The PDK used here is IHP SG13G2 with a modified .lib file: the timing, capacitance and power values were changed, while the .lef, .gds and wire RC files are unchanged. All results below are for the modified .lib, and differ from what the original PDK gives.

==> config.mk <==
export PLATFORM = ihp-sg13g2
export DESIGN_NAME = jk_bank_sequencer
export DESIGN_NICKNAME = d
export VERILOG_FILES = /design/src/rtl/jk_bank_sequencer.sv
export SDC_FILE = /design/constraint.sdc
export NUM_CORES = 1
export LEC_CHECK = 0
export ABC_AREA = 0
export ABC_CLOCK_PERIOD_IN_PS = 1000
export BUFFER_PORTS_ARGS = -buffer_cell sg13g2_buf_4
export CAP_MARGIN = 10
export CORE_MARGIN = 20
export CORE_UTILIZATION = 48
export DETAILED_ROUTE_END_ITERATION = 10
export LIB_FILES = /design/modified/sg13g2_stdcell_typ_1p20V_25C.lib
export PLACE_DENSITY = 0.76
export SYNTH_ARGS = -nofsm -noshare
export SYNTH_HDL_FRONTEND = slang
export SYNTH_SLANG_ARGS = --single-unit
==> constraint.sdc <==
create_clock -name clock -period 1 [get_ports clock]
set_input_delay 0.2 -clock clock [delete_from_list [all_inputs] [get_ports clock]]
set_output_delay 0.2 -clock clock [all_outputs]
set_load 0.02 [all_outputs]
==> src/rtl/jk_bank_sequencer.sv <==
// jk_bank_sequencer: handshake-driven J/K controller for an external JK flip-flop bank (mask/clear/set/toggle/count).
// Define JK_SEQ_WRAP_STOP_EN to end a count early when the masked bits reach all-ones (up) or all-zeros (down).
module jk_bank_sequencer #(
  parameter int WIDTH = 4,
  parameter int LEN_W = 8
) (
  input  logic             clock,
  input  logic             reset_n,
  input  logic             cmd_valid,
  output logic             cmd_ready,
  input  logic [2:0]       cmd_op,
  input  logic [WIDTH-1:0] cmd_mask,
  input  logic [LEN_W-1:0] cmd_len,
  input  logic [WIDTH-1:0] q_fb,
  output logic [WIDTH-1:0] j,
  output logic [WIDTH-1:0] k,
  output logic             busy,
  output logic             done,
  output logic             wrap
);
  typedef enum logic [1:0] {S_IDLE, S_EXEC, S_DONE} state_t;

  localparam logic [2:0] OP_NOP    = 3'd0;
  localparam logic [2:0] OP_CLEAR  = 3'd1;
  localparam logic [2:0] OP_SET    = 3'd2;
  localparam logic [2:0] OP_TOGGLE = 3'd3;
  localparam logic [2:0] OP_UP     = 3'd4;
  localparam logic [2:0] OP_DN     = 3'd5;

  state_t           r_state;
  logic [2:0]       r_op;
  logic [WIDTH-1:0] r_mask;
  logic [LEN_W-1:0] r_rem;
  logic             r_ready;
  logic             r_busy;
  logic             r_done;
  logic             r_wrap;

  logic [WIDTH-1:0] w_t_up;
  logic [WIDTH-1:0] w_t_dn;
  logic [WIDTH-1:0] w_lm;
  logic [WIDTH-1:0] w_j;
  logic [WIDTH-1:0] w_k;
  logic             w_is_count;
  logic             w_wrap_hit;
  logic             w_direct;

  // Carry chain spans every q_fb bit; the mask only gates which bits are driven.
  always_comb begin
    w_t_up = '0;
    w_t_dn = '0;
    w_lm   = '0;
    for (int i = 0; i < WIDTH; i++) begin
      w_lm      = WIDTH'((1 << i) - 1);
      w_t_up[i] = ((q_fb & w_lm) == w_lm);
      w_t_dn[i] = ((q_fb & w_lm) == '0);
    end
  end

  assign w_is_count = (r_op == OP_UP) || (r_op == OP_DN);
  assign w_direct   = (((cmd_op == OP_UP) || (cmd_op == OP_DN)) && (cmd_len == '0)) ||
                      (cmd_op == OP_NOP) || (cmd_op > OP_DN);

`ifdef JK_SEQ_WRAP_STOP_EN
  assign w_wrap_hit = (r_state == S_EXEC) &&
                      (((r_op == OP_UP) && ((q_fb & r_mask) == r_mask)) ||
                       ((r_op == OP_DN) && ((q_fb & r_mask) == '0)));
`else
  assign w_wrap_hit = 1'b0;
`endif

  always_comb begin
    w_j = '0;
    w_k = '0;
    if ((r_state == S_EXEC) && !w_wrap_hit) begin
      case (r_op)
        OP_CLEAR:  w_k = r_mask;
        OP_SET:    w_j = r_mask;
        OP_TOGGLE: begin w_j = r_mask;          w_k = r_mask;          end
        OP_UP:     begin w_j = w_t_up & r_mask; w_k = w_t_up & r_mask; end
        OP_DN:     begin w_j = w_t_dn & r_mask; w_k = w_t_dn & r_mask; end
        default:   ;
      endcase
    end
  end

  always_ff @(posedge clock or negedge reset_n) begin
    if (!reset_n) begin
      r_state <= S_IDLE;
      r_op    <= '0;
      r_mask  <= '0;
      r_rem   <= '0;
      r_ready <= 1'b1;
      r_busy  <= 1'b0;
      r_done  <= 1'b0;
      r_wrap  <= 1'b0;
    end else begin
      r_done <= 1'b0;
      r_wrap <= 1'b0;
      case (r_state)
        S_IDLE: begin
          if (cmd_valid) begin
            r_op    <= cmd_op;
            r_mask  <= cmd_mask;
            r_rem   <= cmd_len;
            r_ready <= 1'b0;
            r_busy  <= 1'b1;
            if (w_direct) begin
              r_state <= S_DONE;
              r_done  <= 1'b1;
            end else begin
              r_state <= S_EXEC;
            end
          end
        end
        S_EXEC: begin
          r_rem <= r_rem - 1'b1;
          if (w_wrap_hit) begin
            r_state <= S_DONE;
            r_done  <= 1'b1;
            r_wrap  <= 1'b1;
          end else if (!w_is_count || (r_rem == LEN_W'(1))) begin
            r_state <= S_DONE;
            r_done  <= 1'b1;
          end
        end
        S_DONE: begin
          r_state <= S_IDLE;
          r_ready <= 1'b1;
          r_busy  <= 1'b0;
        end
        default: r_state <= S_IDLE;
      endcase
    end
  end

  assign cmd_ready = r_ready;
  assign busy      = r_busy;
  assign done      = r_done;
  assign wrap      = r_wrap;
  assign j         = w_j;
  assign k         = w_k;

endmodule

==> ihp-sg13g2_excerpts/config.mk <==
# Some lines of ihp-sg13g2/config.mk
# A value set with ?= is a default, which the design's own settings replace.
export DONT_USE_CELLS += \
sg13g2_lgcp_1 \
sg13g2_sighold \
sg13g2_slgcp_1 \
sg13g2_dfrbp_2
export IO_PLACER_V ?= Metal2
export IO_PLACER_H ?= Metal3
export CORE_MARGIN ?= 17.5
export PLACE_DENSITY ?= 0.65
export MIN_ROUTING_LAYER    ?= Metal2
export MAX_ROUTING_LAYER    ?= Metal5
==> ihp-sg13g2_excerpts/tech.lef <==
# Some lines of ihp-sg13g2/lef/sg13g2_tech.lef
LAYER Metal1
  TYPE ROUTING ;
  DIRECTION HORIZONTAL ;
  PITCH 0.42 ;
  WIDTH 0.16 ;
END Metal1
LAYER Metal2
  TYPE ROUTING ;
  DIRECTION VERTICAL ;
  PITCH 0.48 ;
  WIDTH 0.20 ;
END Metal2
LAYER Metal3
  TYPE ROUTING ;
  DIRECTION HORIZONTAL ;
  PITCH 0.42 ;
  WIDTH 0.20 ;
END Metal3
LAYER Metal4
  TYPE ROUTING ;
  DIRECTION VERTICAL ;
  PITCH 0.48 ;
  WIDTH 0.20 ;
END Metal4
LAYER Metal5
  TYPE ROUTING ;
  DIRECTION HORIZONTAL ;
  PITCH 0.42 ;
  WIDTH 0.20 ;
END Metal5
# Some lines of ihp-sg13g2/lef/sg13g2_stdcell.lef
SITE CoreSite
  CLASS CORE ;
  SIZE 0.48 BY 3.78 ;
END CoreSite
==> ihp-sg13g2_excerpts/setRC.tcl <==
# Some lines of ihp-sg13g2/setRC.tcl
# kohm/um and pF/um, for estimates until the routed wires are extracted.
set_layer_rc -layer Metal2 -resistance 2.53519E-03 -capacitance 1.69121E-04
set_layer_rc -layer Metal3 -resistance 1.54329E-03 -capacitance 1.82832E-04
set_layer_rc -layer Metal4 -resistance 6.31424E-04 -capacitance 1.66454E-04
set_layer_rc -layer Metal5 -resistance 6.84051E-04 -capacitance 8.57431E-05
set_wire_rc -signal -resistance 2.07259E-03 -capacitance 1.73072E-04
set_wire_rc -clock -resistance 2.48603E-03 -capacitance 1.44812E-04
==> ihp-sg13g2_excerpts/modified/cells.lib <==
/* Modified .lib (not the original IHP SG13G2 values) */
/* Excerpt of the modified library that the flow read. It holds, for a selection of cell families,
   the type with the most instances after synthesis of run 1. It also covers part of the worst setup
   path after layout of run 1. Some of that path's arcs have their delay table, with only the index
   points near the path's slews and loads. Further tables are examples, with their first few index
   points only. Other cells, attributes and tables are omitted. */
/* /design/modified/sg13g2_stdcell_typ_1p20V_25C.lib (modified) */
library (sg13g2_stdcell_typ_1p20V_25C) {
  delay_model : table_lookup;
  capacitive_load_unit (1,pf);
  leakage_power_unit : "1pW";
  time_unit : "1ns";
  voltage_unit : "1V";
  nom_voltage : 1.2;
  power_lut_template (POWER_7x7ds1) {
    variable_1 : input_transition_time;
    variable_2 : total_output_net_capacitance;
  }
  lu_table_template (TIMING_DELAY_7x7ds1) {
    variable_1 : input_net_transition;
    variable_2 : total_output_net_capacitance;
  }
  power_lut_template (passive_POWER_7x1ds1) {
    variable_1 : input_transition_time;
  }
  cell (sg13g2_a21oi_1) {
    area : 9.072;
    cell_leakage_power : 98.4502;
    pin (Y) {
      direction : "output";
      function : "!((A1*A2)+B1)";
      timing () {
        related_pin : "A2";
        timing_sense : negative_unate;
        timing_type : combinational;
        cell_rise (TIMING_DELAY_7x7ds1) {
          index_1 ("0.0186, 0.0966, 0.174, 0.3294");
          index_2 ("0.001, 0.0234, 0.039");
          values ( \
            "0.049451, 0.167806, 0.249118", \
            "0.0748121, 0.197673, 0.279112", \
            "0.0901224, 0.222728, 0.304951", \
            "0.110124, 0.266901, 0.354443" \
          );
        }
      }
      internal_power () {
        related_pin : "B1";
        rise_power (POWER_7x7ds1) {
          index_1 ("0.0186, 0.0966");
          index_2 ("0.001, 0.0234, 0.039");
          values ( \
            "0.00324103, 0.00388768, 0.00382803", \
            "0.00315512, 0.00352801, 0.00359743" \
          );
        }
      }
    }
    pin (A1) {
      direction : "input";
      capacitance : 0.00340573;
    }
    pin (A2) {
      direction : "input";
      capacitance : 0.00344592;
    }
    pin (B1) {
      direction : "input";
      capacitance : 0.00325247;
    }
  }
  cell (sg13g2_and2_1) {
    area : 9.072;
    cell_leakage_power : 148.619;
    pin (X) {
      direction : "output";
      function : "(A*B)";
      timing () {
        related_pin : "A";
        timing_sense : positive_unate;
        timing_type : combinational;
        cell_rise (TIMING_DELAY_7x7ds1) {
          index_1 ("0.0186, 0.0966, 0.174");
          index_2 ("0.001, 0.0234");
          values ( \
            "0.0616567, 0.125626", \
            "0.0915931, 0.156468", \
            "0.111238, 0.176881" \
          );
        }
      }
    }
    pin (A) {
      direction : "input";
      capacitance : 0.0019832;
    }
    pin (B) {
      direction : "input";
      capacitance : 0.00197817;
    }
  }
  cell (sg13g2_buf_1) {
    area : 7.2576;
    cell_leakage_power : 120.246;
    pin (X) {
      direction : "output";
      function : "A";
    }
    pin (A) {
      direction : "input";
      capacitance : 0.00210495;
    }
  }
  cell (sg13g2_buf_4) {
    area : 14.5152;
    pin (X) {
      direction : "output";
      function : "A";
      timing () {
        related_pin : "A";
        timing_sense : positive_unate;
        timing_type : combinational;
        cell_rise (TIMING_DELAY_7x7ds1) {
          index_1 ("0.0186, 0.0966, 0.174");
          index_2 ("0.001, 0.0936, 0.156");
          values ( \
            "0.0630678, 0.13036, 0.16954", \
            "0.10018, 0.168525, 0.207501", \
            "0.126441, 0.196987, 0.235813" \
          );
        }
      }
    }
    pin (A) {
      direction : "input";
      capacitance : 0.003443;
    }
  }
  cell (sg13g2_dfrbpq_1) {
    area : 48.9888;
    cell_leakage_power : 408.413;
    pin (Q) {
      direction : "output";
      function : "IQ";
    }
    pin (CLK) {
      direction : "input";
      capacitance : 0.00271429;
      internal_power () {
        rise_power (passive_POWER_7x1ds1) {
          index_1 ("0.0186, 0.0966, 0.174");
          values ( \
            "0.0142504, 0.013752, 0.0137861" \
          );
        }
      }
    }
    pin (D) {
      direction : "input";
      capacitance : 0.00139123;
    }
    pin (RESET_B) {
      direction : "input";
      capacitance : 0.00498493;
    }
    ff (IQ,IQN) {
      clear : "RESET_B'";
      clocked_on : "CLK";
      next_state : "D";
    }
  }
  cell (sg13g2_dfrbpq_2) {
    area : 50.8032;
    pin (Q) {
      direction : "output";
      function : "IQ";
      timing () {
        related_pin : "CLK";
        timing_sense : non_unate;
        timing_type : rising_edge;
        cell_rise (TIMING_DELAY_7x7ds1) {
          index_1 ("0.0186, 0.0966");
          index_2 ("0.001, 0.0468");
          values ( \
            "0.226097, 0.322981", \
            "0.276788, 0.37366" \
          );
        }
      }
    }
    pin (CLK) {
      direction : "input";
      capacitance : 0.00272348;
    }
    pin (D) {
      direction : "input";
      capacitance : 0.00139481;
    }
    pin (RESET_B) {
      direction : "input";
      capacitance : 0.00502811;
    }
    ff (IQ,IQN) {
      clear : "RESET_B'";
      clocked_on : "CLK";
      next_state : "D";
    }
  }
  cell (sg13g2_inv_1) {
    area : 5.4432;
    cell_leakage_power : 45.9923;
    pin (Y) {
      direction : "output";
      function : "!(A)";
      timing () {
        related_pin : "A";
        timing_sense : negative_unate;
        timing_type : combinational;
        cell_rise (TIMING_DELAY_7x7ds1) {
          index_1 ("0.0186, 0.0966, 0.174");
          index_2 ("0.001, 0.0234");
          values ( \
            "0.0242663, 0.100178", \
            "0.0470034, 0.150307", \
            "0.058362, 0.190015" \
          );
        }
      }
    }
    pin (A) {
      direction : "input";
      capacitance : 0.00220794;
    }
  }
  cell (sg13g2_mux2_1) {
    area : 18.144;
    cell_leakage_power : 140.413;
    pin (X) {
      direction : "output";
      function : "(!S*A0)+(S*A1)";
      timing () {
        related_pin : "A0";
        timing_sense : positive_unate;
        timing_type : combinational;
        cell_rise (TIMING_DELAY_7x7ds1) {
          index_1 ("0.0186, 0.0966, 0.174");
          index_2 ("0.001, 0.0234");
          values ( \
            "0.0653205, 0.123709", \
            "0.0946831, 0.153347", \
            "0.114664, 0.174066" \
          );
        }
      }
      internal_power () {
        related_pin : "S";
        rise_power (POWER_7x7ds1) {
          index_1 ("0.0186, 0.0966");
          index_2 ("0.001, 0.0234");
          values ( \
            "0.014069, 0.0146589", \
            "0.0139274, 0.0144874" \
          );
        }
      }
    }
    pin (A0) {
      direction : "input";
      capacitance : 0.00294738;
    }
    pin (A1) {
      direction : "input";
      capacitance : 0.00305769;
    }
    pin (S) {
      direction : "input";
      capacitance : 0.00535333;
    }
  }
  cell (sg13g2_nand2_1) {
    area : 7.2576;
    cell_leakage_power : 61.7467;
    pin (Y) {
      direction : "output";
      function : "!(A*B)";
    }
    pin (A) {
      direction : "input";
      capacitance : 0.00288593;
    }
    pin (B) {
      direction : "input";
      capacitance : 0.00297812;
    }
  }
  cell (sg13g2_nand2b_1) {
    area : 9.072;
    pin (Y) {
      direction : "output";
      function : "!(!A_N*B)";
      timing () {
        related_pin : "B";
        timing_sense : negative_unate;
        timing_type : combinational;
        cell_fall (TIMING_DELAY_7x7ds1) {
          index_1 ("0.0186, 0.0966");
          index_2 ("0.001, 0.0234");
          values ( \
            "0.0541332, 0.189484", \
            "0.0874718, 0.240191" \
          );
        }
      }
    }
    pin (A_N) {
      direction : "input";
      capacitance : 0.00224218;
    }
    pin (B) {
      direction : "input";
      capacitance : 0.00302537;
    }
  }
  cell (sg13g2_nor2_1) {
    area : 7.2576;
    cell_leakage_power : 72.9727;
    pin (Y) {
      direction : "output";
      function : "!(A+B)";
    }
    pin (A) {
      direction : "input";
      capacitance : 0.00279743;
    }
    pin (B) {
      direction : "input";
      capacitance : 0.00268554;
    }
  }
  cell (sg13g2_nor3_2) {
    area : 16.3296;
    pin (Y) {
      direction : "output";
      function : "!(A+B+C)";
      timing () {
        related_pin : "C";
        timing_sense : negative_unate;
        timing_type : combinational;
        cell_rise (TIMING_DELAY_7x7ds1) {
          index_1 ("0.0186, 0.0966");
          index_2 ("0.001, 0.0468, 0.078");
          values ( \
            "0.0550945, 0.301696, 0.465003", \
            "0.0827376, 0.336578, 0.500739" \
          );
        }
      }
    }
    pin (A) {
      direction : "input";
      capacitance : 0.00529891;
    }
    pin (B) {
      direction : "input";
      capacitance : 0.00529166;
    }
    pin (C) {
      direction : "input";
      capacitance : 0.0051261;
    }
  }
  cell (sg13g2_o21ai_1) {
    area : 9.072;
    cell_leakage_power : 98.7792;
    pin (Y) {
      direction : "output";
      function : "!((A1+A2)*B1)";
      timing () {
        related_pin : "A2";
        timing_sense : negative_unate;
        timing_type : combinational;
        cell_fall (TIMING_DELAY_7x7ds1) {
          index_1 ("0.0186, 0.0966, 0.174, 0.3294");
          index_2 ("0.001, 0.0234");
          values ( \
            "0.0511191, 0.173775", \
            "0.0813353, 0.219363", \
            "0.0978527, 0.256948", \
            "0.117392, 0.317472" \
          );
        }
      }
    }
    pin (A1) {
      direction : "input";
      capacitance : 0.00256238;
    }
    pin (A2) {
      direction : "input";
      capacitance : 0.00253886;
    }
    pin (B1) {
      direction : "input";
      capacitance : 0.00243932;
    }
  }
  cell (sg13g2_or4_1) {
    area : 14.5152;
    cell_leakage_power : 81.9119;
    pin (X) {
      direction : "output";
      function : "(A+B+C+D)";
      timing () {
        related_pin : "A";
        timing_sense : positive_unate;
        timing_type : combinational;
        cell_rise (TIMING_DELAY_7x7ds1) {
          index_1 ("0.0186, 0.0966, 0.174");
          index_2 ("0.001, 0.0234, 0.039");
          values ( \
            "0.052689, 0.107009, 0.141473", \
            "0.0862914, 0.140492, 0.174968", \
            "0.109511, 0.164675, 0.199026" \
          );
        }
      }
    }
    pin (A) {
      direction : "input";
      capacitance : 0.00227731;
    }
    pin (B) {
      direction : "input";
      capacitance : 0.00219749;
    }
    pin (C) {
      direction : "input";
      capacitance : 0.00216866;
    }
    pin (D) {
      direction : "input";
      capacitance : 0.00209642;
    }
  }
  cell (sg13g2_tielo) {
    area : 7.2576;
    cell_leakage_power : 59.5834;
    pin (L_LO) {
      direction : "output";
      function : "0";
    }
  }
  cell (sg13g2_xnor2_1) {
    area : 14.5152;
    cell_leakage_power : 144.128;
    pin (Y) {
      direction : "output";
      function : "!(A^B)";
      timing () {
        related_pin : "A";
        timing_sense : non_unate;
        timing_type : combinational;
        cell_rise (TIMING_DELAY_7x7ds1) {
          index_1 ("0.0186, 0.0966, 0.174");
          index_2 ("0.001, 0.0234");
          values ( \
            "0.0462367, 0.158453", \
            "0.0696471, 0.185796", \
            "0.0841901, 0.209412" \
          );
        }
      }
    }
    pin (A) {
      direction : "input";
      capacitance : 0.00427256;
    }
    pin (B) {
      direction : "input";
      capacitance : 0.00386712;
    }
  }
}
# results with the modified .lib
==> Use of the excerpt's cells after synthesis of run 1 <==
{ "synth_cells_by_type": {"columns": ["lib_cell", "count", "total_area_um2"], "rows": [
  ["dfrbpq_1", 20, 979.8],
  ["nor2_1", 18, 130.6],
  ["a21oi_1", 15, 136.1],
  ["o21ai_1", 13, 117.9],
  ["mux2_1", 10, 181.4],
  ["nand2_1", 10, 72.6],
  ["inv_1", 9, 49.0],
  ["nand2b_1", 5, 45.4],
  ["buf_1", 3, 21.8],
  ["or4_1", 2, 29.0],
  ["xnor2_1", 2, 29.0],
  ["and2_1", 2, 18.1],
  ["tielo", 1, 7.3],
  ["other types (17)", 33, 399.1],
  ["total", 143, 2217.1]
]} }

==> Slew, load and delay along the final worst setup path of run 1 <==
Loads are pin plus wire capacitance. Wire resistance can move a delay away from a plain table lookup.
{ "layout_launch": {"kind": "reg-to-output", "launch_clk_at_ns": 0.1665} }
{ "layout_arcs": {"columns": ["lib_cell", "arc", "edges", "wire_delay_in_ns", "input_transition_ns", "output_load_pF", "arc_delay_ns"], "rows": [
  ["dfrbpq_2", "CLK -> Q", "rise -> rise", 0.0000, 0.0534, 0.0103, 0.2683],
  ["nand2b_1", "B -> Y", "rise -> fall", 0.0001, 0.0476, 0.0047, 0.0902],
  ["buf_2", "A -> X", "fall -> fall", 0.0000, 0.0619, 0.0127, 0.0863],
  ["nor3_2", "C -> Y", "fall -> rise", 0.0002, 0.0291, 0.0099, 0.1071],
  ["o21ai_1", "A2 -> Y", "rise -> fall", 0.0002, 0.1139, 0.0123, 0.1569],
  ["a21oi_1", "A2 -> Y", "fall -> rise", 0.0002, 0.1240, 0.0091, 0.1258],
  ["buf_4", "A -> X", "rise -> rise", 0.0002, 0.0965, 0.0301, 0.1213]
]} }
{ "layout_path_end": {"arrival_ns": 1.1240, "t_required_ns": 0.8000, "setup_slack_ns": -0.3240} }

# results with the modified .lib
==> results.sh, run 1 <==
export IMPL_drc=0
export IMPL_grt_ovfl_total=0
export IMPL_final_hold_viol_count=0
export IMPL_cp_cell_sequence="nand2b_1 -> buf_2 -> nor3_2 -> o21ai_1 -> a21oi_1 -> buf_4"
export IMPL_internal_power_mw=3.50
export IMPL_nets=248
export IMPL_hp_start="cmd_op[0]"
export IMPL_antenna_found_initial=0
export IMPL_worstMarginPinSlew_ns=0.245
export IMPL_critPathTopFamily="compound AO/OA/AOI/OAI gates"
export IMPL_cp_slowest_stage_delay_ns=0.27
export IMPL_fin_skew_ns=0.00683
export IMPL_drv_fanout=0
export IMPL_seqPwrFrac_pct=48.0
export IMPL_syn2layout_area_growth_pct=48.1
export IMPL_clock_power_share_pct=5.8
export IMPL_io_pins=34
export IMPL_io_buffers=31
export IMPL_grt_use_total_pct=7.28
export IMPL_p_leak_nw=94.7
export IMPL_path_clk_slew_ns=0.05
export IMPL_finalInstanceArea_um2=3280
export IMPL_status="finished, violations left"
export IMPL_synth_top_area_share_pct=44.2
export IMPL_clockBufferDepth=2
export IMPL_insertion_delay_ns=0.17
export IMPL_seq_area_um2=994
export IMPL_num_fill_cells=188
export IMPL_dp_hpwl_mm=4.23
export IMPL_drt_wirelength_per_cell_um=28.2
export IMPL_avgSynthCellArea_um2=15.5
export IMPL_end_kind="output port"
export IMPL_grt_pass1_wl_mm=8.96
export IMPL_cts_root_buf="buf_2"
export IMPL_yosysTopAreaCell="dfrbpq_1"
export IMPL_place_area_um2=2870
export IMPL_drtAntennaViolNets=0
export IMPL_die_area_um2=11700
export IMPL_grt_pass1_vias=1365
export IMPL_period_share_pct=132
export IMPL_maxSlewViolCount=0
export IMPL_yosysUniqueCellTypes=30
export IMPL_rsz0062_at_grt="true"
export IMPL_hold_path_end="r_op[0]$_DFFE_PN0P_"
export IMPL_reg2regPathDepth=4
export IMPL_violations="negative setup slack"
export IMPL_setup_viol=18
export IMPL_die_w_um=108
export IMPL_power_density_nw_per_um2=1460
export IMPL_die_h_um=108
export IMPL_ys_warn_count=1
export IMPL_r2r_start="r_state[1]$_DFFE_PN0P_"
export IMPL_wl_mm=6.32
export IMPL_synth_cells=143
export IMPL_timing_final_ws_setup_ns=-0.324
export IMPL_rr_endpoint="r_state[1]$_DFFE_PN0P_"
export IMPL_synth_seq_cells=20
export IMPL_cts_inserted_buffers=5
export IMPL_place_gp_congestion=0.493
export IMPL_start_kind="flip-flop"
export IMPL_seq_area_frac_synth_pct=44.2
export IMPL_tritoncts="built"
export IMPL_crit_path_top_delay_cell="dfrbpq_2"
export IMPL_worstPathRequired_ns=0.80
export IMPL_combPwrFrac_pct=46.2
export IMPL_critPathKind="flip-flop to output port"
export IMPL_postLayoutCoreUtil_pct=75.5
export IMPL_synth_area_um2=2220
export IMPL_h_tree_depth=2
export IMPL_crit_buf_inv=2
export IMPL_critPathMaxFanout=2
export IMPL_synth_area_top_cells="dfrbpq_1 44%, mux2_1 8.2%, a21oi_1 6.1%"
export IMPL_via_count=1446
export IMPL_nWellTaps=0
export IMPL_arrival_ns=1.12
export IMPL_multiInputGateArea_um2=1180
export IMPL_synth_nets=165
export IMPL_min_delay_path_class="input port to flip-flop"
export IMPL_drive_above_1_share_pct=39.3
export IMPL_fin_crit_ns=1.32
export IMPL_grt_max_degree=9
export IMPL_critPathLaunch="r_op[0]$_DFFE_PN0P_"
export IMPL_min_delay_path_depth=2
export IMPL_r2r_slack_ns=-0.07
export IMPL_firstDrtPassIters=4
export IMPL_cts_sinks=20
export IMPL_diodes=0
export IMPL_p_sw_share_pct=26.9
export IMPL_timing_fmax_ghz=0.755
export IMPL_coreArea_um2=4350
export IMPL_hold_buffers=0
export IMPL_irDropWorstVdd_mv=14.3
export IMPL_p_switching_mw=1.29
export IMPL_initial_core_util_pct=51.0
export IMPL_relSlewSlack_pct=90.2
export IMPL_num_rows=17
export IMPL_first_iter_violations=172
export IMPL_maxCapViolCount=0
export IMPL_viasPerCell=6.46
[flip-flops by register name, summed over array words and instances, names as in the netlist]
name       cells
done           1
r_rem          8
r_state        2
cmd_ready      1
r_mask         4
busy           1
r_op           3
[kinds of logic after synthesis]
family | Yosys count | share of synthesized area [%]
AOI/OAI and AO/OA | 36 | 16.0
DFF | 20 | 44.2
muxes | 10 | 8.18
buffers and inverters | 16 | 6.06
xor gates and xnor gates | 2 | 1.31
and+or+nand+nor | 58 | 24.0
other | 1 | 0.327
[cells in the final DEF, fill, tap and decap left out]
cell type | Yosys | layout
a21o_1 | 3 | 3
a21oi_1 | 15 | 13
a21oi_2 | 0 | 2
a221oi_1 | 2 | 2
a22oi_1 | 3 | 3
and2_1 | 2 | 2
and3_1 | 1 | 1
buf_1 | 3 | 29
buf_16 | 0 | 1
buf_2 | 1 | 16
buf_4 | 0 | 35
buf_8 | 2 | 6
dfrbpq_1 | 20 | 12
dfrbpq_2 | 0 | 8
inv_1 | 9 | 9
inv_2 | 1 | 1
mux2_1 | 10 | 10
nand2_1 | 10 | 8
nand2_2 | 0 | 2
nand2b_1 | 5 | 5
nand2b_2 | 2 | 2
nand3_1 | 1 | 1
nand3b_1 | 2 | 2
nand4_1 | 1 | 1
nor2_1 | 18 | 13
nor2_2 | 2 | 7
nor2b_2 | 0 | 3
nor3_1 | 4 | 1
nor3_2 | 0 | 3
nor4_1 | 3 | 2
nor4_2 | 1 | 2
o21ai_1 | 13 | 13
or2_1 | 1 | 1
or4_1 | 2 | 2
tielo | 1 | 1
xnor2_1 | 2 | 2
[synthesized netlist by cell type, drive strengths merged]
cell type and n:
dfrbpq 20, a221oi 2, and2 2, nand3b 2, nand2b 7, a21oi 15
nor2 20, nand2 10, mux2 10, nor4 4, o21ai 13, a21o 3
nor2b 3, tielo 1, or2 1, nand3 1, nor3 4, inv 10
and3 1, nand4 1, xnor2 2, a22oi 3, or4 2, buf 6
[worst reg2reg max path, stage delays in order (launching register included)]
cell and delay [ns]:
dfrbpq_2 0.27, nand2b_2 0.18, nor2_2 0.16, nand2b_2 0.12, o21ai_1 0.15
[stage by stage]
step                      setup TNS, ns  hold slack, ns  worst slack [ns]  power (mW)  std cells
after detailed placement         -0.814           0.369            -0.117        3.87        202
after floorplan                       0           0.329            0.0272        3.29        143
final                             -2.62           0.211            -0.324        4.79        224
after global placement           -0.395           0.367            -0.114        3.77        202
after global routing              -3.82           0.189            -0.377        4.98        224
after CTS                         -1.52           0.205            -0.233        4.37        217
[per-layer routing]
| metal | GRT usage (%) | wire length (µm) |
|---|---|---|
| Metal5 | 0 | 0 |
| Metal2 | 19.7 | 3360 |
| Metal4 | 0.902 | 629 |
| Metal3 | 9.88 | 2320 |
[final cells by class]
cell class | count | share of cell area [%]
Inverter | 10 | 1.71
Tie cell | 1 | 0.221
Sequential cell | 20 | 30.3
Multi-Input combinational cell | 106 | 35.8
Timing Repair Buffer | 82 | 30.6
Clock buffer | 5 | 1.38
[power groups by stage]
stage	sequential, mW	combinational [mW]	clock [mW]
final	2.30	2.21	0.279
after global routing	2.32	2.35	0.315
after CTS	2.25	1.85	0.278
after detailed placement	2.25	1.62	0
after global placement	2.24	1.53	0
after floorplan	2.26	1.03	0
[timing repair]
item	in CTS	in global routing
endpoints found under the hold margin	0	0
setup endpoints to repair	22	24
cloned	0	0
gates resized for setup	22	23
setup buffers	10	7
pin swaps	14	19
[worst max path at each step]
stage	endpoint	cells after the start
after floorplan	j[3]	4
after global placement	r_state[0]$_DFFE_PN0P_	6
after detailed placement	r_state[0]$_DFFE_PN0P_	6
after CTS	k[3]	6
after global routing	j[2]	7
final	k[3]	6
(Power assumes the default switching activity.)
==> run 2: changes to the inputs <==
--- a/config.mk
+++ b/config.mk
@@ -6,12 +6,12 @@
 export NUM_CORES = 1
 export LEC_CHECK = 0
 export ABC_AREA = 0
-export ABC_CLOCK_PERIOD_IN_PS = 1000
 export BUFFER_PORTS_ARGS = -buffer_cell sg13g2_buf_4
 export CAP_MARGIN = 10
 export CORE_MARGIN = 20
 export CORE_UTILIZATION = 48
 export DETAILED_ROUTE_END_ITERATION = 10
+export GPL_TIMING_DRIVEN = 0
 export LIB_FILES = /design/modified/sg13g2_stdcell_typ_1p20V_25C.lib
 export PLACE_DENSITY = 0.76
 export SYNTH_ARGS = -nofsm -noshare
# results with the modified .lib
==> results.sh, run 2 (same netlist as run 1, synthesis figures left out) <==
export IMPL_start_kind="flip-flop"
export IMPL_arrival_ns=1.06
export IMPL_num_rows=17
export IMPL_setup_tns_ns=-2.46
export IMPL_worstMarginPinSlew_ns=0.299
export IMPL_hold_buffers=0
export IMPL_worstPathRequired_ns=0.80
export IMPL_h_tree_depth=2
export IMPL_relSlewSlack_pct=88.1
export IMPL_grt_pass1_vias=1320
export IMPL_p_leak_nw=93.8
export IMPL_irDropWorstVdd_mv=9.71
export IMPL_drt_wirelength_per_cell_um=25.8
export IMPL_clockBufferDepth=2
export IMPL_die_area_um2=11700
export IMPL_wl_mm=5.70
export IMPL_nets=245
export IMPL_mostFrequentLayoutCell="buf_1"
export IMPL_insertion_delay_ns=0.16
export IMPL_setup_viol=21
export IMPL_violations="negative setup slack"
export IMPL_place_gp_congestion=0.494
export IMPL_cts_sinks=20
export IMPL_io_buffers=31
export IMPL_rsz0062_at_grt="true"
export IMPL_drive_above_1_share_pct=41.2
export IMPL_cts_root_buf="buf_2"
export IMPL_period_share_pct=126
export IMPL_power_density_nw_per_um2=1460
export IMPL_grt_max_degree=9
export IMPL_postLayoutCoreUtil_pct=77.3
export IMPL_critPathKind="flip-flop to output port"
export IMPL_final_hold_viol_count=0
export IMPL_min_delay_path_class="input port to flip-flop"
export IMPL_antenna_found_initial=0
export IMPL_io_pins=34
export IMPL_diodes=0
export IMPL_cts_inserted_buffers=5
export IMPL_initial_core_util_pct=51.0
export IMPL_regMostFlops="r_rem"
export IMPL_timing_fmax_ghz=0.796
export IMPL_num_fill_cells=177
export IMPL_maxCapViolCount=0
export IMPL_path_clk_slew_ns=0.05
export IMPL_maxSlewViolCount=0
export IMPL_nWellTaps=0
export IMPL_drtAntennaViolNets=0
export IMPL_final_cell_mix="30 x buf_1, 29 x buf_4, 14 x nor2_1"
export IMPL_status="finished, violations left"
export IMPL_tritoncts="built"
export IMPL_fin_crit_ns=1.26
export IMPL_critPathMaxFanout=3
export IMPL_power_mw=4.93
export IMPL_die_w_um=108
export IMPL_grt_use_total_pct=6.77
export IMPL_first_iter_violations=75
export IMPL_use_metal3_pct=9.84
export IMPL_gr_max_usage_layer="Metal2"
export IMPL_viasPerCell=6.09
export IMPL_die_h_um=108
export IMPL_grt_pass1_wl_mm=8.27
export IMPL_largest_register_ff_count=8
export IMPL_via_count=1345
export IMPL_end_kind="output port"
export IMPL_syn2layout_area_growth_pct=51.6
export IMPL_firstDrtPassIters=4
export IMPL_timing_final_ws_setup_ns=-0.257
export IMPL_grt_ovfl_total=0
export IMPL_dp_hpwl_mm=3.65
export IMPL_drv_fanout=0
export IMPL_grtUsagemetal4_pct=0
export IMPL_drc=0
export IMPL_reg_top3="r_rem x8, r_mask x4, r_op x3"
export IMPL_use_metal2_pct=18.3
export IMPL_coreArea_um2=4350
export IMPL_fin_skew_ns=0.00643
==> run 2: cell count changes in the layout (fill, tap and decap cells not counted), sizes merged <==
cell | previous run | this run
buf | 87 | 84
==> run 2: final timing paths <==
| check | startpoint | endpoint | slack, ns | cells past startpoint |
|---|---|---|---|---|
| worst max-delay path | r_op[0]$_DFFE_PN0P_ | j[3] | -0.26 | 5 |
| worst min register to register | r_mask[3]$_DFFE_PN0P_ | r_mask[3]$_DFFE_PN0P_ | 0.39 | 1 |
| worst min-delay path | cmd_mask[2] | r_mask[2]$_DFFE_PN0P_ | 0.21 | 2 |
| max in group asynchronous | reset_n | r_mask[0]$_DFFE_PN0P_ | 0.30 | 3 |
| min in group asynchronous | reset_n | r_state[0]$_DFFE_PN0P_ | 0.43 | 2 |
| worst max register to register | r_rem[2]$_DFFE_PN0P_ | r_state[0]$_DFFE_PN0P_ | -0.15 | 4 |
==> run 2: through the flow <==
step	hold slack (ns)	std cells	instance area, µm²	setup WS [ns]
2_1_floorplan	0.329	143	2220	0.0272
3_3_place_gp	0.367	174	2670	-0.117
3_5_place_dp	0.368	181	2720	-0.282
4_1_cts	0.208	215	3210	-0.207
5_1_grt	0.195	221	3360	-0.350
6_report	0.212	221	3360	-0.257
==> run 2: metal layers <==
| metal | vias to the layer above | routed length, µm | share of wire, % |
|---|---|---|---|
| Metal5 | - | 20 | 0.35 |
| Metal4 | 2 | 449 | 7.9 |
| Metal3 | 86 | 2160 | 38 |
| Metal2 | 594 | 3070 | 54 |
| Metal1 | 663 | - | - |
==> run 2: critical path, cell delays in order, from the launching register on <==
cell	delay (ns)
dfrbpq_2	0.27
nand2b_1	0.15
nor3_2	0.13
o21ai_1	0.16
a21oi_1	0.09
buf_4	0.11
==> run 2: final cells by class <==
type / instances / area [µm²] / share of cell area (%)
Multi-Input combinational cell: 106 / 1190 / 35.3
Sequential cell: 20 / 998 / 29.7
Timing Repair Buffer: 73 / 951 / 28.3
Buffer: 6 / 109 / 3.24
Inverter: 10 / 63.5 / 1.89
Clock buffer: 5 / 45.4 / 1.35
Tie cell: 1 / 7.26 / 0.216
==> run 2: timing repair <==
item                       in CTS  in global routing
resized for setup              43                 18
setup endpoints to repair      25                 27
gates cloned                    0                  0
pin swaps                      16                 19
setup buffers                  33                 25
==> run 2: report_power, final <==
group          total, mW  internal, mW  switching, mW
registers           2.34          2.13          0.212
clock network      0.271         0.116          0.155
logic               2.31          1.41          0.901
==> run 3: changes to the inputs <==
--- a/config.mk
+++ b/config.mk
@@ -6,14 +6,14 @@
 export NUM_CORES = 1
 export LEC_CHECK = 0
 export ABC_AREA = 0
-export BUFFER_PORTS_ARGS = -buffer_cell sg13g2_buf_4
 export CAP_MARGIN = 10
 export CORE_MARGIN = 20
-export CORE_UTILIZATION = 48
+export CORE_UTILIZATION = 56
 export DETAILED_ROUTE_END_ITERATION = 10
+export DONT_BUFFER_PORTS = 1
 export GPL_TIMING_DRIVEN = 0
 export LIB_FILES = /design/modified/sg13g2_stdcell_typ_1p20V_25C.lib
-export PLACE_DENSITY = 0.76
+export PLACE_DENSITY = 0.77
 export SYNTH_ARGS = -nofsm -noshare
 export SYNTH_HDL_FRONTEND = slang
 export SYNTH_SLANG_ARGS = --single-unit
# results with the modified .lib
==> results.sh, run 3 (same netlist as run 1, synthesis figures left out) <==
export IMPL_status="finished, violations left"
export IMPL_violations="negative setup slack"
export IMPL_seq_area_um2=996
export IMPL_timing_fmax_ghz=0.776
export IMPL_die_w_um=103
export IMPL_final_hold_viol_count=0
export IMPL_nWellTaps=0
export IMPL_multiInputGateArea_um2=1230
export IMPL_maxSlewViolCount=0
export IMPL_cp_cell_sequence="nand2b_1 -> buf_1 -> nor3_2 -> o21ai_1 -> buf_2 -> a21oi_2"
export IMPL_p_leak_nw=57.9
export IMPL_grt_ovfl_total=0
export IMPL_crit_buf_inv=2
export IMPL_initial_core_util_pct=62.7
export IMPL_drc=0
export IMPL_grt_use_total_pct=6.71
export IMPL_drtAntennaViolNets=0
export IMPL_die_h_um=103
export IMPL_grt_max_degree=21
export IMPL_insertion_delay_ns=0.17
export IMPL_combPwrFrac_pct=47.3
export IMPL_irDropWorstVdd_mv=10.1
export IMPL_period_share_pct=129
export IMPL_cts_inserted_buffers=5
export IMPL_tritoncts="built"
export IMPL_start_kind="flip-flop"
export IMPL_clockBufferDepth=2
export IMPL_clock_power_share_pct=5.6
export IMPL_internal_power_mw=3.68
export IMPL_power_density_nw_per_um2=1620
export IMPL_antenna_found_initial=0
export IMPL_first_iter_violations=140
export IMPL_largest_register_ff_count=8
export IMPL_num_rows=15
export IMPL_critPathKind="flip-flop to output port"
export IMPL_mostFrequentLayoutCell="buf_1"
export IMPL_place_area_um2=2250
export IMPL_regMostFlops="r_rem"
export IMPL_h_tree_depth=2
export IMPL_p_sw_share_pct=27.0
export IMPL_dp_cells=147
export IMPL_p_switching_mw=1.37
export IMPL_timing_final_ws_setup_ns=-0.288
export IMPL_wl_mm=6.26
export IMPL_final_cell_mix="31 x buf_1, 17 x buf_2, 13 x o21ai_1"
export IMPL_finalInstanceArea_um2=3110
export IMPL_worstPathRequired_ns=0.80
export IMPL_relSlewSlack_pct=90.0
export IMPL_io_buffers=0
export IMPL_seqPwrFrac_pct=47.1
export IMPL_num_fill_cells=95
export IMPL_fin_crit_ns=1.29
export IMPL_viasPerCell=7.00
export IMPL_drt_wirelength_per_cell_um=31.1
export IMPL_final_cells=201
export IMPL_io_pins=34
export IMPL_arrival_ns=1.09
export IMPL_end_kind="output port"
export IMPL_dp_hpwl_mm=3.31
export IMPL_cp_slowest_stage_delay_ns=0.29
export IMPL_rsz0062_at_grt="true"
export IMPL_firstDrtPassIters=4
export IMPL_cts_root_buf="buf_2"
export IMPL_coreArea_um2=3540
export IMPL_reg_top3="r_rem x8, r_mask x4, r_op x3"
export IMPL_min_delay_path_class="input port to flip-flop"
export IMPL_grt_pass1_vias=1158
export IMPL_fin_skew_ns=0.00948
export IMPL_die_area_um2=10600
export IMPL_place_gp_congestion=0.510
export IMPL_grt_pass1_wl_mm=7.72
export IMPL_drv_fanout=0
export IMPL_path_clk_slew_ns=0.06
export IMPL_setup_tns_ns=-2.86
export IMPL_whs_ns=0.141
export IMPL_critPathMaxFanout=3
export IMPL_maxCapViolCount=0
export IMPL_syn2layout_area_growth_pct=40.3
export IMPL_drive_above_1_share_pct=38.8
export IMPL_setup_viol=26
export IMPL_worstMarginPinSlew_ns=0.250
export IMPL_critPathTopFamily="flip-flops"
export IMPL_via_count=1406
export IMPL_crit_path_top_delay_cell="dfrbpq_2"
export IMPL_cts_sinks=20
export IMPL_nets=225
export IMPL_diodes=0
export IMPL_postLayoutCoreUtil_pct=87.9
run 3: cell count changes in the layout (fill, tap and decap cells not counted), sizes merged:
cell  delta
buf     -20
run 3: power by group through the flow:
stage	registers, mW	logic, mW	clock network [mW]
floorplan	2.26	1.03	0
global placement	2.31	1.15	0
detailed placement	2.32	1.22	0
CTS	2.34	1.71	0.284
global route	2.41	2.52	0.311
finish	2.38	2.39	0.282
run 3: stage by stage:
stage	setup slack, ns	power [mW]
final	-0.288	5.05
after global routing	-0.364	5.24
after floorplan	0.0272	3.29
after global placement	-0.106	3.46
after CTS	-0.202	4.34
after detailed placement	-0.312	3.54
run 3: worst paths after layout:
path                                                to  slack, ns  cells after the start             startpoint
worst max-delay path                              k[3]      -0.29                      6    r_op[0]$_DFFE_PN0P_
worst min register to register   r_mask[2]$_DFFE_PN0P_       0.40                      1  r_mask[2]$_DFFE_PN0P_
worst min-delay path               r_op[1]$_DFFE_PN0P_       0.14                      2              cmd_op[1]
max in group asynchronous             busy$_DFFE_PN0P_       0.81                      0                reset_n
min in group asynchronous       r_state[0]$_DFFE_PN0P_       0.16                      0                reset_n
worst max register to register          done$_DFF_PN0_      -0.13                      5    r_op[1]$_DFFE_PN0P_
run 3: layout make-up:
type	count	share of cell area (%)
plain buffers	5	2.33
tie cells	1	0.233
repair buffers	54	22.3
clock buffers	5	1.46
multi-input cells	106	39.6
inverters	10	2.04
flip-flops and latches	20	32.0
run 3: metal layers:
metal	global-route usage, %	wire [µm]	vias to the layer above
Metal5	0	15	-
Metal4	0.182	764	2
Metal3	9.70	2520	114
Metal2	18.1	2950	665
Metal1	-	-	625
run 3: timing repair:
item | CTS | global route
setup endpoints to repair | 24 | 28
gates cloned | 0 | 0
resized for setup | 37 | 41
pin swaps | 13 | 18
hold buffers | 0 | 0
setup buffers | 21 | 30
